[src/rtl/riscv_if_if.sv]
// Instruction-memory request/grant/response bus between the fetch stage (master)
// and instruction memory (slave).
interface riscv_if_if #(
  parameter int XLEN = 32
);
  logic            imem_req;
  logic [XLEN-1:0] imem_addr;
  logic            imem_gnt;
  logic            imem_rvalid;
  logic [XLEN-1:0] imem_rdata;

  modport master (
    output imem_req,
    output imem_addr,
    input  imem_gnt,
    input  imem_rvalid,
    input  imem_rdata
  );

  modport slave (
    input  imem_req,
    input  imem_addr,
    output imem_gnt,
    output imem_rvalid,
    output imem_rdata
  );
endinterface

[src/rtl/riscv_if.sv]
// RISC-V instruction-fetch stage: one outstanding imem request, 2-entry return
// queue, registered instruction/pc/valid/exception towards decode.
module riscv_if #(
  parameter int              XLEN     = 32,
  parameter logic [XLEN-1:0] RESET_PC = 32'h0000_0000,
  parameter logic [XLEN-1:0] NOP      = 32'h0000_0013
) (
  input  logic            clk,
  input  logic            rst,
  riscv_if_if.master      imem,
  input  logic            i_stall,
  input  logic            i_redirect,
  input  logic [XLEN-1:0] i_redirect_pc,
  output logic [XLEN-1:0] o_instruction,
  output logic [XLEN-1:0] o_pc,
  output logic            o_valid,
  output logic            o_exception
);

  typedef enum logic [1:0] {
    S_BOOT = 2'd0,
    S_REQ  = 2'd1,
    S_WAIT = 2'd2,
    S_HALT = 2'd3
  } state_t;

  localparam logic [XLEN-1:0] PC_STEP = {{(XLEN-3){1'b0}}, 3'b100};

  state_t          r_state;
  state_t          w_state_nxt;
  logic [XLEN-1:0] r_fetch_pc;
  logic [XLEN-1:0] r_req_pc;
  logic            r_discard;
  logic [XLEN-1:0] r_q_word [2];
  logic [XLEN-1:0] r_q_addr [2];
  logic            r_head;
  logic [1:0]      r_count;
  logic [XLEN-1:0] r_instruction;
  logic [XLEN-1:0] r_pc;
  logic            r_valid;
  logic            r_exception;

  logic            w_outstanding;
  logic [2:0]      w_occupancy;
  logic            w_credit;
  logic            w_req;
  logic            w_grant;
  logic            w_resp;
  logic            w_push;
  logic            w_pop;
  logic            w_keep_pending;
  logic            w_wr_idx;

  // WAIT is the only state with a request in flight.
  assign w_outstanding  = (r_state == S_WAIT);
  assign w_occupancy    = {1'b0, r_count} + {2'b00, w_outstanding};
  assign w_credit       = (w_occupancy < 3'd2);
  assign w_req          = (r_state == S_REQ) && w_credit;
  assign w_grant        = w_req && imem.imem_gnt;
  assign w_resp         = w_outstanding && imem.imem_rvalid;
  assign w_push         = w_resp && !r_discard && !i_redirect;
  assign w_pop          = !i_redirect && !i_stall && (r_state != S_HALT) && (r_count != 2'd0);
  assign w_keep_pending = (w_outstanding && !imem.imem_rvalid) || w_grant;
  assign w_wr_idx       = r_head ^ r_count[0];

  assign imem.imem_req  = w_req;
  assign imem.imem_addr = r_fetch_pc;

  assign o_instruction  = r_instruction;
  assign o_pc           = r_pc;
  assign o_valid        = r_valid;
  assign o_exception    = r_exception;

  always_ff @(posedge clk or negedge rst) begin
    if (!rst) begin
      r_state <= S_BOOT;
    end else begin
      r_state <= w_state_nxt;
    end
  end

  // A misaligned target reached through a discarded response still ends in HALT.
  always_comb begin
    w_state_nxt = r_state;
    if (i_redirect) begin
      if (w_keep_pending) begin
        w_state_nxt = S_WAIT;
      end else if (i_redirect_pc[1:0] != 2'b00) begin
        w_state_nxt = S_HALT;
      end else begin
        w_state_nxt = S_REQ;
      end
    end else begin
      case (r_state)
        S_BOOT: w_state_nxt = S_REQ;
        S_REQ: begin
          if (w_grant) begin
            w_state_nxt = S_WAIT;
          end else begin
            w_state_nxt = S_REQ;
          end
        end
        S_WAIT: begin
          if (!imem.imem_rvalid) begin
            w_state_nxt = S_WAIT;
          end else if (r_fetch_pc[1:0] != 2'b00) begin
            w_state_nxt = S_HALT;
          end else begin
            w_state_nxt = S_REQ;
          end
        end
        S_HALT:  w_state_nxt = S_HALT;
        default: w_state_nxt = S_BOOT;
      endcase
    end
  end

  always_ff @(posedge clk or negedge rst) begin
    if (!rst) begin
      r_fetch_pc <= RESET_PC;
      r_req_pc   <= RESET_PC;
      r_discard  <= 1'b0;
    end else if (i_redirect) begin
      r_fetch_pc <= i_redirect_pc;
      r_discard  <= w_keep_pending;
    end else begin
      if (w_grant) begin
        r_req_pc   <= r_fetch_pc;
        r_fetch_pc <= r_fetch_pc + PC_STEP;
      end
      if (w_resp) begin
        r_discard <= 1'b0;
      end
    end
  end

  always_ff @(posedge clk or negedge rst) begin
    if (!rst) begin
      for (int i = 0; i < 2; i++) begin
        r_q_word[i] <= NOP;
        r_q_addr[i] <= RESET_PC;
      end
      r_head  <= 1'b0;
      r_count <= 2'd0;
    end else if (i_redirect) begin
      r_head  <= 1'b0;
      r_count <= 2'd0;
    end else begin
      if (w_push) begin
        r_q_word[w_wr_idx] <= imem.imem_rdata;
        r_q_addr[w_wr_idx] <= r_req_pc;
      end
      if (w_pop) begin
        r_head <= ~r_head;
      end
      case ({w_push, w_pop})
        2'b10:   r_count <= r_count + 2'd1;
        2'b01:   r_count <= r_count - 2'd1;
        default: r_count <= r_count;
      endcase
    end
  end

  // Decode-facing registers: redirect bubbles beat stall; HALT reports the faulting target.
  always_ff @(posedge clk or negedge rst) begin
    if (!rst) begin
      r_instruction <= NOP;
      r_pc          <= RESET_PC;
      r_valid       <= 1'b0;
      r_exception   <= 1'b0;
    end else if (i_redirect) begin
      r_instruction <= NOP;
      r_valid       <= 1'b0;
      r_exception   <= 1'b0;
    end else if (!i_stall) begin
      if (r_state == S_HALT) begin
        r_instruction <= NOP;
        r_pc          <= r_fetch_pc;
        r_valid       <= 1'b0;
        r_exception   <= 1'b1;
      end else if (w_pop) begin
        r_instruction <= r_q_word[r_head];
        r_pc          <= r_q_addr[r_head];
        r_valid       <= 1'b1;
        r_exception   <= 1'b0;
      end else begin
        r_instruction <= NOP;
        r_valid       <= 1'b0;
        r_exception   <= 1'b0;
      end
    end
  end

endmodule

[src/flat_wrapper.sv]
// flat-port wrapper written by rule: the top's interface ports become plain ports
module riscv_if_flat 
#(
  parameter int              XLEN     = 32,
  parameter logic [XLEN-1:0] RESET_PC = 32'h0000_0000,
  parameter logic [XLEN-1:0] NOP      = 32'h0000_0013
)
  (clk, rst, i_stall, i_redirect, i_redirect_pc, o_instruction, o_pc, o_valid, o_exception, imem_imem_req, imem_imem_addr, imem_imem_gnt, imem_imem_rvalid, imem_imem_rdata);
  riscv_if_if #(.XLEN(XLEN)) imem_i ();
  input  logic clk;
  input  logic rst;
  input  logic i_stall;
  input  logic i_redirect;
  input  logic [XLEN-1:0] i_redirect_pc;
  output logic [XLEN-1:0] o_instruction;
  output logic [XLEN-1:0] o_pc;
  output logic o_valid;
  output logic o_exception;
  output wire logic [$bits(imem_i.imem_req)-1:0] imem_imem_req;
  output wire logic [$bits(imem_i.imem_addr)-1:0] imem_imem_addr;
  input wire logic [$bits(imem_i.imem_gnt)-1:0] imem_imem_gnt;
  input wire logic [$bits(imem_i.imem_rvalid)-1:0] imem_imem_rvalid;
  input wire logic [$bits(imem_i.imem_rdata)-1:0] imem_imem_rdata;
  assign imem_imem_req = imem_i.imem_req;
  assign imem_imem_addr = imem_i.imem_addr;
  assign imem_i.imem_gnt = imem_imem_gnt;
  assign imem_i.imem_rvalid = imem_imem_rvalid;
  assign imem_i.imem_rdata = imem_imem_rdata;
  riscv_if #(.XLEN(XLEN), .RESET_PC(RESET_PC), .NOP(NOP)) u_core (.clk(clk), .rst(rst), .imem(imem_i), .i_stall(i_stall), .i_redirect(i_redirect), .i_redirect_pc(i_redirect_pc), .o_instruction(o_instruction), .o_pc(o_pc), .o_valid(o_valid), .o_exception(o_exception));
endmodule
[config.mk]
export PLATFORM = ihp-sg13g2
export DESIGN_NAME = riscv_if_flat
export DESIGN_NICKNAME = d
export VERILOG_FILES = /design/src/rtl/riscv_if_if.sv /design/src/rtl/riscv_if.sv /design/src/flat_wrapper.sv
export SDC_FILE = /design/constraint.sdc
export NUM_CORES = 1
export LEC_CHECK = 0
export BUFFER_PORTS_ARGS = -buffer_cell sg13g2_buf_4
export CAP_MARGIN = 25
export CORE_MARGIN = 20
export CORE_UTILIZATION = 34
export CTS_CLUSTER_DIAMETER = 60
export CTS_CLUSTER_SIZE = 4
export DETAILED_ROUTE_END_ITERATION = 6
export SYNTH_ARGS = -nofsm -noshare
export SYNTH_HDL_FRONTEND = slang
export SYNTH_SLANG_ARGS = --single-unit
[constraint.sdc]
create_clock -name clk -period 1.3 [get_ports clk]
set_input_delay 0.065 -clock clk [delete_from_list [all_inputs] [get_ports clk]]
set_output_delay 0.065 -clock clk [all_outputs]
set_load 0.1 [all_outputs]
After elaboration in Yosys (flattened, before gate mapping) --
Index checks and enable logic that the tools add are counted.
Word-level totals: flip-flop bits (word level) 264, input bits 70, output and inout bits 99, word-level logic and storage cells 100
Operators by class: add/sub/neg operators 4, $lt $le $gt $ge 4, equal/unequal tests 7, multiplexer cells 38, bitwise logic cells 6, reductions and logical operators 27
Operator list (number):
- $mux 32 | 15
- $bwmux 64 | 2
- $add 32x3->32 const B | 1
- $demux 32 s1 | 1
- $mux 2 | 7
- $reduce_bool 2->1 | 7
- $mux 1 | 11
- $logic_and 1x1->1 | 10
- $pmux 2 s4 | 1
- $eq 2x2->1 const B | 3
- $eq 2x1->1 const B | 2
- $ge 2x2->1 const B | 2
- $logic_not 1->1 | 4
- $not 1->2 | 2
- $pmux 2 s2 | 1
- $reduce_and 2->1 | 2
- $add 2x1->3 | 1
- $lt 3x2->1 const B | 1
- $not 1->1 | 3
- $reduce_and 3->1 | 1
- $reduce_bool 3->1 | 1
- $add 2x1->2 const B | 1
- $logic_not 2->1 | 1
- $lt 2x1->1 const B | 1
- 5 further kinds | 5

Logic depth before layout (Yosys ltp) --
Gate-level depths: netlist (run 1).
depth after elaboration 8, mapped depth 9, mapped depth without buffers 5

Least setup slack after synthesis (run 1) --
OpenSTA, ideal clock, no wires.
path kind register to register, start reg u_core.r_fetch_pc[2], in the netlist u_core.imem.imem_addr[2], end reg u_core.r_fetch_pc[27], in the netlist u_core.imem.imem_addr[27], setup time 0.130 ns, arrival 1.601 ns, required time 1.170 ns, path slack -0.431 ns, cell stages (with the launch flop) 8, buffers on the path 2, clock period less this slack 1.731 ns, cells stage by stage dfrbpq_1 -> buf_16 -> nand4_1 -> nor4_2 -> buf_8 -> nand4_1 -> xor2_1 -> o21ai_1
Between the ends: word-level cells in the longest chain between the ends 3
Ends and longest elaborated chain:
- from (decl) | line riscv_if.sv:31 | logic [XLEN-1:0] r_fetch_pc;
- from (signal assigned) | line riscv_if.sv:124 | r_fetch_pc <= i_redirect_pc;
- from (signal assigned) | line riscv_if.sv:129 | r_fetch_pc <= r_fetch_pc + PC_STEP;
- $add 32x3->32 | line riscv_if.sv:129
- $mux 32 | line riscv_if.sv:127 | if (w_grant) begin
- $mux 32 | line riscv_if.sv:123 | end else if (i_redirect) begin
No other way between the ends. The select of a mux whose other input is x is not followed. A chain may end at the register's enable or synchronous reset.

Worst setup path after layout (run 1) --
start reg u_core.r_fetch_pc[14], in the netlist u_core.imem.imem_addr[14], end reg u_core.r_fetch_pc[31], in the netlist u_core.imem.imem_addr[31]
The elaborated chain is that of the path after synthesis.

==> impl_metrics.json, run 1 <==
{
  "clock_skew_ns": 0.0144,
  "power_leakage_nw": 2240,
  "status": "complete, but fails checks",
  "fillers": 3195,
  "fin_cells": 1468,
  "clockBufferDepth": 3,
  "post-route-period-util_pct": 92.9,
  "p_sw_share_pct": 21.1,
  "grt-ovfl-total": 0,
  "cts_root_buf": "buf_8",
  "internal-power_w": 0.0265,
  "crit_type": "reg2reg",
  "tightest_slew_ns": 0.442,
  "floorplan.rows": 65,
  "p_comb_share_pct": 14.0,
  "placed_cell_area_um2": 24800,
  "dp_hpwl_um": 33000,
  "wl_per_cell_um": 30.2,
  "syn_to_final_growth_pct": 44.4,
  "fanout_violations": 1,
  "min_to": "u_core.imem.imem_addr[6]",
  "min_path_type": "in2reg",
  "die_w_um": 290,
  "yosys_warnings": 1,
  "hold_viol_final": 0,
  "die_area_um2": 84000,
  "clk_pin_slew_ns": 0.02,
  "antenna_found_initial": 0,
  "end_kind": "register",
  "ioPinCount": 169,
  "ys_ff_latch": 264,
  "grt_start_max_net_pins": 17,
  "irDropWorstVdd_uv": 13900,
  "crit_path_max_fanout": 6,
  "synth_top_area_share_pct": 61.0,
  "slowest_stage": "dfrbpq_2",
  "cts_tree": "built",
  "yosysUniqueCellTypes": 31,
  "finalMaxSlewViolations": 0,
  "holdPathStages": 5,
  "clkPwrFrac_pct": 43.1,
  "metal2_length_um": 23700,
  "ys_top_cells_by_area": "dfrbpq_1 61%, mux2_1 16%, o21ai_1 4.2%",
  "routed_wirelength_um": 44400,
  "r2r_end": "u_core.imem.imem_addr[31]",
  "dp.cells": 1275,
  "vias_per_cell": 5.80,
  "p_sw_w": 0.00710,
  "synth_area_leader_cell": "dfrbpq_1",
  "max_freq_mhz": 828,
  "gp_congestion": 0.535,
  "hp-start": "imem_imem_gnt",
  "core_area_um2": 61300,
  "critPathMaxStageDelay_ns": 0.22,
  "grt_first_pass_wirelength_um": 68000,
  "violations": "max-fanout violations",
  "crit_required_ns": 1.56,
  "insertion_delay_ns": 0.40,
  "grt_usage_pct": 6.92,
  "io_buffers": 168,
  "final_cell_area_um2": 30600,
  "drv_cap": 0,
  "reg2reg_from": "u_core.imem.imem_addr[14]",
  "reg2reg_slack_ns": 0.09,
  "initialDrtViolationCount": 351,
  "route.detailed.drc": 0,
  "crit_chain": "nand3_1, buf_1, nor4_2, buf_2, nand4_1, xor2_1, o21ai_1",
  "avgSynthCellArea_um2": 21.6,
  "antenna_cells": 0,
  "cts_sinks": 264,
  "synth_nets": 1054,
  "route.metal3.wl_um": 20200,
  "power_density_nw_per_um2": 1100,
  "vias": 8508,
  "slew_headroom_pct": 82.4,
  "rsz0062_at_grt": "true",
  "arrival_ns": 1.46,
  "setup_violations": 0,
  "nWellTaps": 0,
  "syn-instance-count": 984,
  "first_pass_iters": 4,
  "numCtsBuffers": 85,
  "start_util_pct": 34.6,
  "start_kind": "register",
  "r2r_cells": 7,
  "ys_seq_area_share_pct": 61.0,
  "period_minus_slack_ns": 1.21,
  "die_h_um": 290,
  "nets": 1507,
  "layout_commonest_cell": "dfrbpq_1",
  "metal4_length_um": 455,
  "hold_ws_ns": 0.0241,
  "drtAntennaViolNets": 0,
  "drive_gt1_share_pct": 25.1,
  "synthFlopType": "dfrbpq_1",
  "htree_levels": 4,
  "final_cell_mix": "240 x dfrbpq_1, 189 x mux2_1, 182 x buf_4",
  "synth_area_um2": 21200,
  "p_seq_share_pct": 42.9,
  "grt_pass1_vias": 9457
}
## what timing repair did
action | 4_1_cts | 5_1_grt
pin swaps | 0 | 8
hold buffers | 68 | 0
endpoints found under the hold margin | 104 | 0
resized for setup | 3 | 19
setup buffers | 0 | 7
setup endpoints to repair | 5 | 102
## layout make-up
type | instances | area, um^2 | share of cell area, %
clock inverter | 6 | 36.3 | 0.118
clock buffer | 112 | 4490 | 14.6
timing repair buffer | 443 | 5540 | 18.1
sequential | 264 | 13000 | 42.4
multi-input combinational | 605 | 7390 | 24.1
inverter | 38 | 207 | 0.675
## synthesized netlist by cell type (4+ instances only)
cell type	count
dfrbpq_1	264
mux2_1	189
nand2_1	107
o21ai_1	99
buf_1	50
nand3_1	47
inv_1	38
nand2b_1	35
a22oi_1	33
xor2_1	26
buf_2	16
nand4_1	14
nor2_1	12
xnor2_1	8
and2_1	6
buf_4	6
a21oi_1	5
nand3b_1	4
nor3_1	4
## worst max-delay path, delay by kind of cell, from the launching register on
kind / cells / cell delay [ns]
buffers and inverters: 2 / 0.27
AO/OA/AOI/OAI: 1 / 0.08
XOR/XNOR: 1 / 0.13
flip-flops: 1 / 0.22
AND/OR/NAND/NOR: 3 / 0.37
## sequential cells by signal, summed over array words and instances (netlist names), 2 cells and up
| signal | count |
|---|---|
| u_core.r_req_pc | 32 |
| u_core.o_pc | 32 |
| u_core.r_count | 2 |
| u_core.r_q_addr | 64 |
| u_core.imem.imem_addr | 32 |
| u_core.r_q_word | 64 |
| u_core.o_instruction | 32 |
| u_core.r_state | 2 |
## how the worst max path moves through the flow
stage / from / to / slack (ns) / cells after the start
finish: u_core.imem.imem_addr[14] / u_core.imem.imem_addr[31] / 0.09 / 7
global route: u_core.imem.imem_addr[10] / u_core.imem.imem_addr[21] / -0.02 / 7
CTS: u_core.r_state[1] / u_core.o_pc[13] / 0.005 / 8
detailed placement: u_core.r_count[0] / u_core.o_pc[13] / -0.03 / 9
global placement: u_core.r_head / u_core.o_pc[13] / 0.03 / 7
floorplan: u_core.imem.imem_addr[2] / u_core.imem.imem_addr[27] / -0.21 / 7
## routing by layer
metal   part of all wire, %  GRT usage, %
Metal4                  1.0             0
Metal2                   53          16.5
Metal5                    0             0
Metal3                   46          11.7
## per-stage QoR
step	total power (W)	util, %	setup TNS [ns]	setup WS (ns)
after floorplan	0.0175	-	-3.78	-0.212
final	0.0336	50.0	0	0.0922
after detailed placement	0.0190	40.5	-0.0808	-0.0255
after global routing	0.0346	50.0	-0.0412	-0.0232
after CTS	0.0337	49.7	0	0.00505
after global placement	0.0190	40.5	0	0.0304
## power by group through the flow
| stage | clock (W) | sequential (W) | combinational [W] |
|---|---|---|---|
| 3_3_place_gp | 0 | 0.0145 | 0.00451 |
| 4_1_cts | 0.0146 | 0.0144 | 0.00473 |
| 2_1_floorplan | 0 | 0.0157 | 0.00178 |
| 5_1_grt | 0.0149 | 0.0146 | 0.00504 |
| 3_5_place_dp | 0 | 0.0145 | 0.00456 |
| 6_report | 0.0145 | 0.0144 | 0.00470 |
## logic make-up after synthesis
group,after synthesis,synth area share [%]
DFF,264,61.0
buffers and inverters,115,4.40
xor gates and xnor gates,34,2.33
and+or+nand+nor,243,9.86
muxes,190,16.3
AOI/OAI and AO/OA,138,6.19
No activity file was read; power rests on OpenSTA's default activity.
==> inputs of run 2 (changes only) <==
--- a/config.mk
+++ b/config.mk
@@ -8,10 +8,11 @@
 export BUFFER_PORTS_ARGS = -buffer_cell sg13g2_buf_4
 export CAP_MARGIN = 25
 export CORE_MARGIN = 20
-export CORE_UTILIZATION = 34
+export CORE_UTILIZATION = 52
 export CTS_CLUSTER_DIAMETER = 60
 export CTS_CLUSTER_SIZE = 4
 export DETAILED_ROUTE_END_ITERATION = 6
+export PLACE_DENSITY = 0.79
 export SYNTH_ARGS = -nofsm -noshare
 export SYNTH_HDL_FRONTEND = slang
 export SYNTH_SLANG_ARGS = --single-unit
==> impl_metrics.json, run 2 (synthesized netlist as in run 1, its figures left out) <==
{
  "status": "complete, but fails checks",
  "violations": "max-fanout violations, negative setup slack",
  "die_w_um": 242,
  "final_cell_mix": "241 x dfrbpq_1, 189 x mux2_1, 180 x buf_4",
  "finalMaxSlewViolations": 0,
  "cp-endpoint": "u_core.imem.imem_addr[31]",
  "crit_path_max_fanout": 5,
  "core_area_um2": 39600,
  "r2r_cells": 7,
  "post-route-period-util_pct": 110,
  "start_util_pct": 53.5,
  "vias": 9341,
  "clk_pin_slew_ns": 0.02,
  "hold_viol_final": 0,
  "cts_tree": "built",
  "die_area_um2": 58600,
  "total_power_w": 0.0338,
  "final_cell_area_um2": 30700,
  "grt_first_pass_wirelength_um": 73300,
  "tightest_slew_ns": 0.312,
  "syn_to_final_growth_pct": 44.8,
  "route.detailed.drc": 0,
  "drtAntennaViolNets": 0,
  "first_pass_iters": 4,
  "dp_hpwl_um": 31700,
  "grt_start_max_net_pins": 17,
  "startpoint": "u_core.r_state[1]",
  "r2r_end": "u_core.imem.imem_addr[31]",
  "nets": 1507,
  "die_h_um": 242,
  "start_kind": "register",
  "route.metal3.wl_um": 20100,
  "io_buffers": 168,
  "crit_type": "reg2reg",
  "layout_commonest_cell": "dfrbpq_1",
  "rsz0062_at_grt": "true",
  "reg2reg_from": "u_core.r_state[1]",
  "cts_sinks": 264,
  "holdPathStages": 4,
  "clockBufferDepth": 3,
  "htree_levels": 4,
  "reg_top3": "u_core.r_q_addr x64, u_core.r_q_word x64",
  "vias_per_cell": 6.39,
  "fanout_violations": 1,
  "metal4_length_um": 1830,
  "arrival_ns": 1.68,
  "drive_gt1_share_pct": 25.2,
  "crit_required_ns": 1.55,
  "placed_cell_area_um2": 24700,
  "nWellTaps": 0,
  "min_path_type": "in2reg",
  "power_density_nw_per_um2": 1100,
  "numCtsBuffers": 83,
  "slew_headroom_pct": 87.5,
  "gp_congestion": 0.558,
  "insertion_delay_ns": 0.40,
  "clock_skew_ns": 0.00775,
  "fillers": 1281,
  "irDropWorstVdd_uv": 19100,
  "cts_root_buf": "buf_8",
  "antenna_cells": 0,
  "power_leakage_nw": 928,
  "setup_violations": 11,
  "wl_per_cell_um": 34.1,
  "grt-ovfl-total": 0,
  "reg2reg_slack_ns": -0.13,
  "period_minus_slack_ns": 1.43,
  "antenna_found_initial": 0,
  "routed_wirelength_um": 49900,
  "end_kind": "register",
  "grt_usage_pct": 10.9,
  "ioPinCount": 169,
  "metal2_length_um": 28000,
  "fin_ws_ns": -0.128,
  "max_freq_mhz": 701,
  "drv_cap": 0,
  "floorplan.rows": 52,
  "initialDrtViolationCount": 626,
  "grt_pass1_vias": 9521
}
==> run 2: cell types whose count changed in the layout (fill, tap and decap cells not counted), sizes merged <==
cell | previous run | this run
inv | 44 | 38
dlygate4sd3 | 68 | 67
buf | 487 | 488
==> run 2: worst min path at each step <==
stage / start / to / slack [ns]
after global routing: i_redirect / u_core.imem.imem_addr[24] / 0.06
after global placement: imem_imem_rdata[4] / u_core.r_q_word[36] / 0.22
after detailed placement: imem_imem_rdata[4] / u_core.r_q_word[36] / 0.22
final: i_redirect / u_core.imem.imem_addr[24] / 0.05
after CTS: i_redirect / u_core.imem.imem_addr[24] / 0.03
after floorplan: imem_imem_rdata[0] / u_core.r_q_word[32] / 0.14
==> run 2: what timing repair did <==
action,4_1_cts,5_1_grt
gates resized for setup,6,41
endpoints found under the setup margin,81,127
pin swaps,5,15
cloned,0,0
setup buffers,3,19
hold buffers,67,0
endpoints found under the hold margin,101,0
==> run 2: where the power goes <==
group	internal, W	switching, W
combinational	0.00197	0.00285
sequential	0.0137	0.000831
clock	0.0108	0.00369
total	0.0265	0.00737
==> run 2: metal layers <==
metal	share of wire, %	up-vias	GRT usage (%)
Metal1	-	4557	-
Metal2	56	4513	29.5
Metal3	40	271	15.4
Metal4	3.7	0	0.299
Metal5	0	-	0
==> run 2: critical path, cell delays in order (launching register included) <==
cell	delay (ns)
dfrbpq_1	0.18
buf_2	0.11
nand2b_1	0.13
buf_1	0.13
nor3_1	0.21
nand4_1	0.22
xor2_1	0.16
o21ai_1	0.14
==> run 2: through the flow <==
step	instances	hold slack (ns)	util, %	worst slack [ns]	TNS, ns
after floorplan	984	0.137	-	-0.212	-3.78
after detailed placement	1263	0.223	62.3	-0.117	-2.22
final	1462	0.0524	77.5	-0.128	-0.458
after CTS	1443	0.0300	76.5	0.00263	0
after global routing	1462	0.0567	77.5	-0.179	-1.90
after global placement	1262	0.224	62.3	-0.0459	-0.303
==> run 2: area by class of cell <==
| type | instances | area (um^2) | share of cell area [%] |
|---|---|---|---|
| Clock buffer | 110 | 4470 | 14.6 |
| Inverter | 38 | 207 | 0.673 |
| Timing Repair Buffer | 445 | 5680 | 18.5 |
| Multi-Input combinational cell | 605 | 7390 | 24.1 |
| Sequential cell | 264 | 13000 | 42.2 |
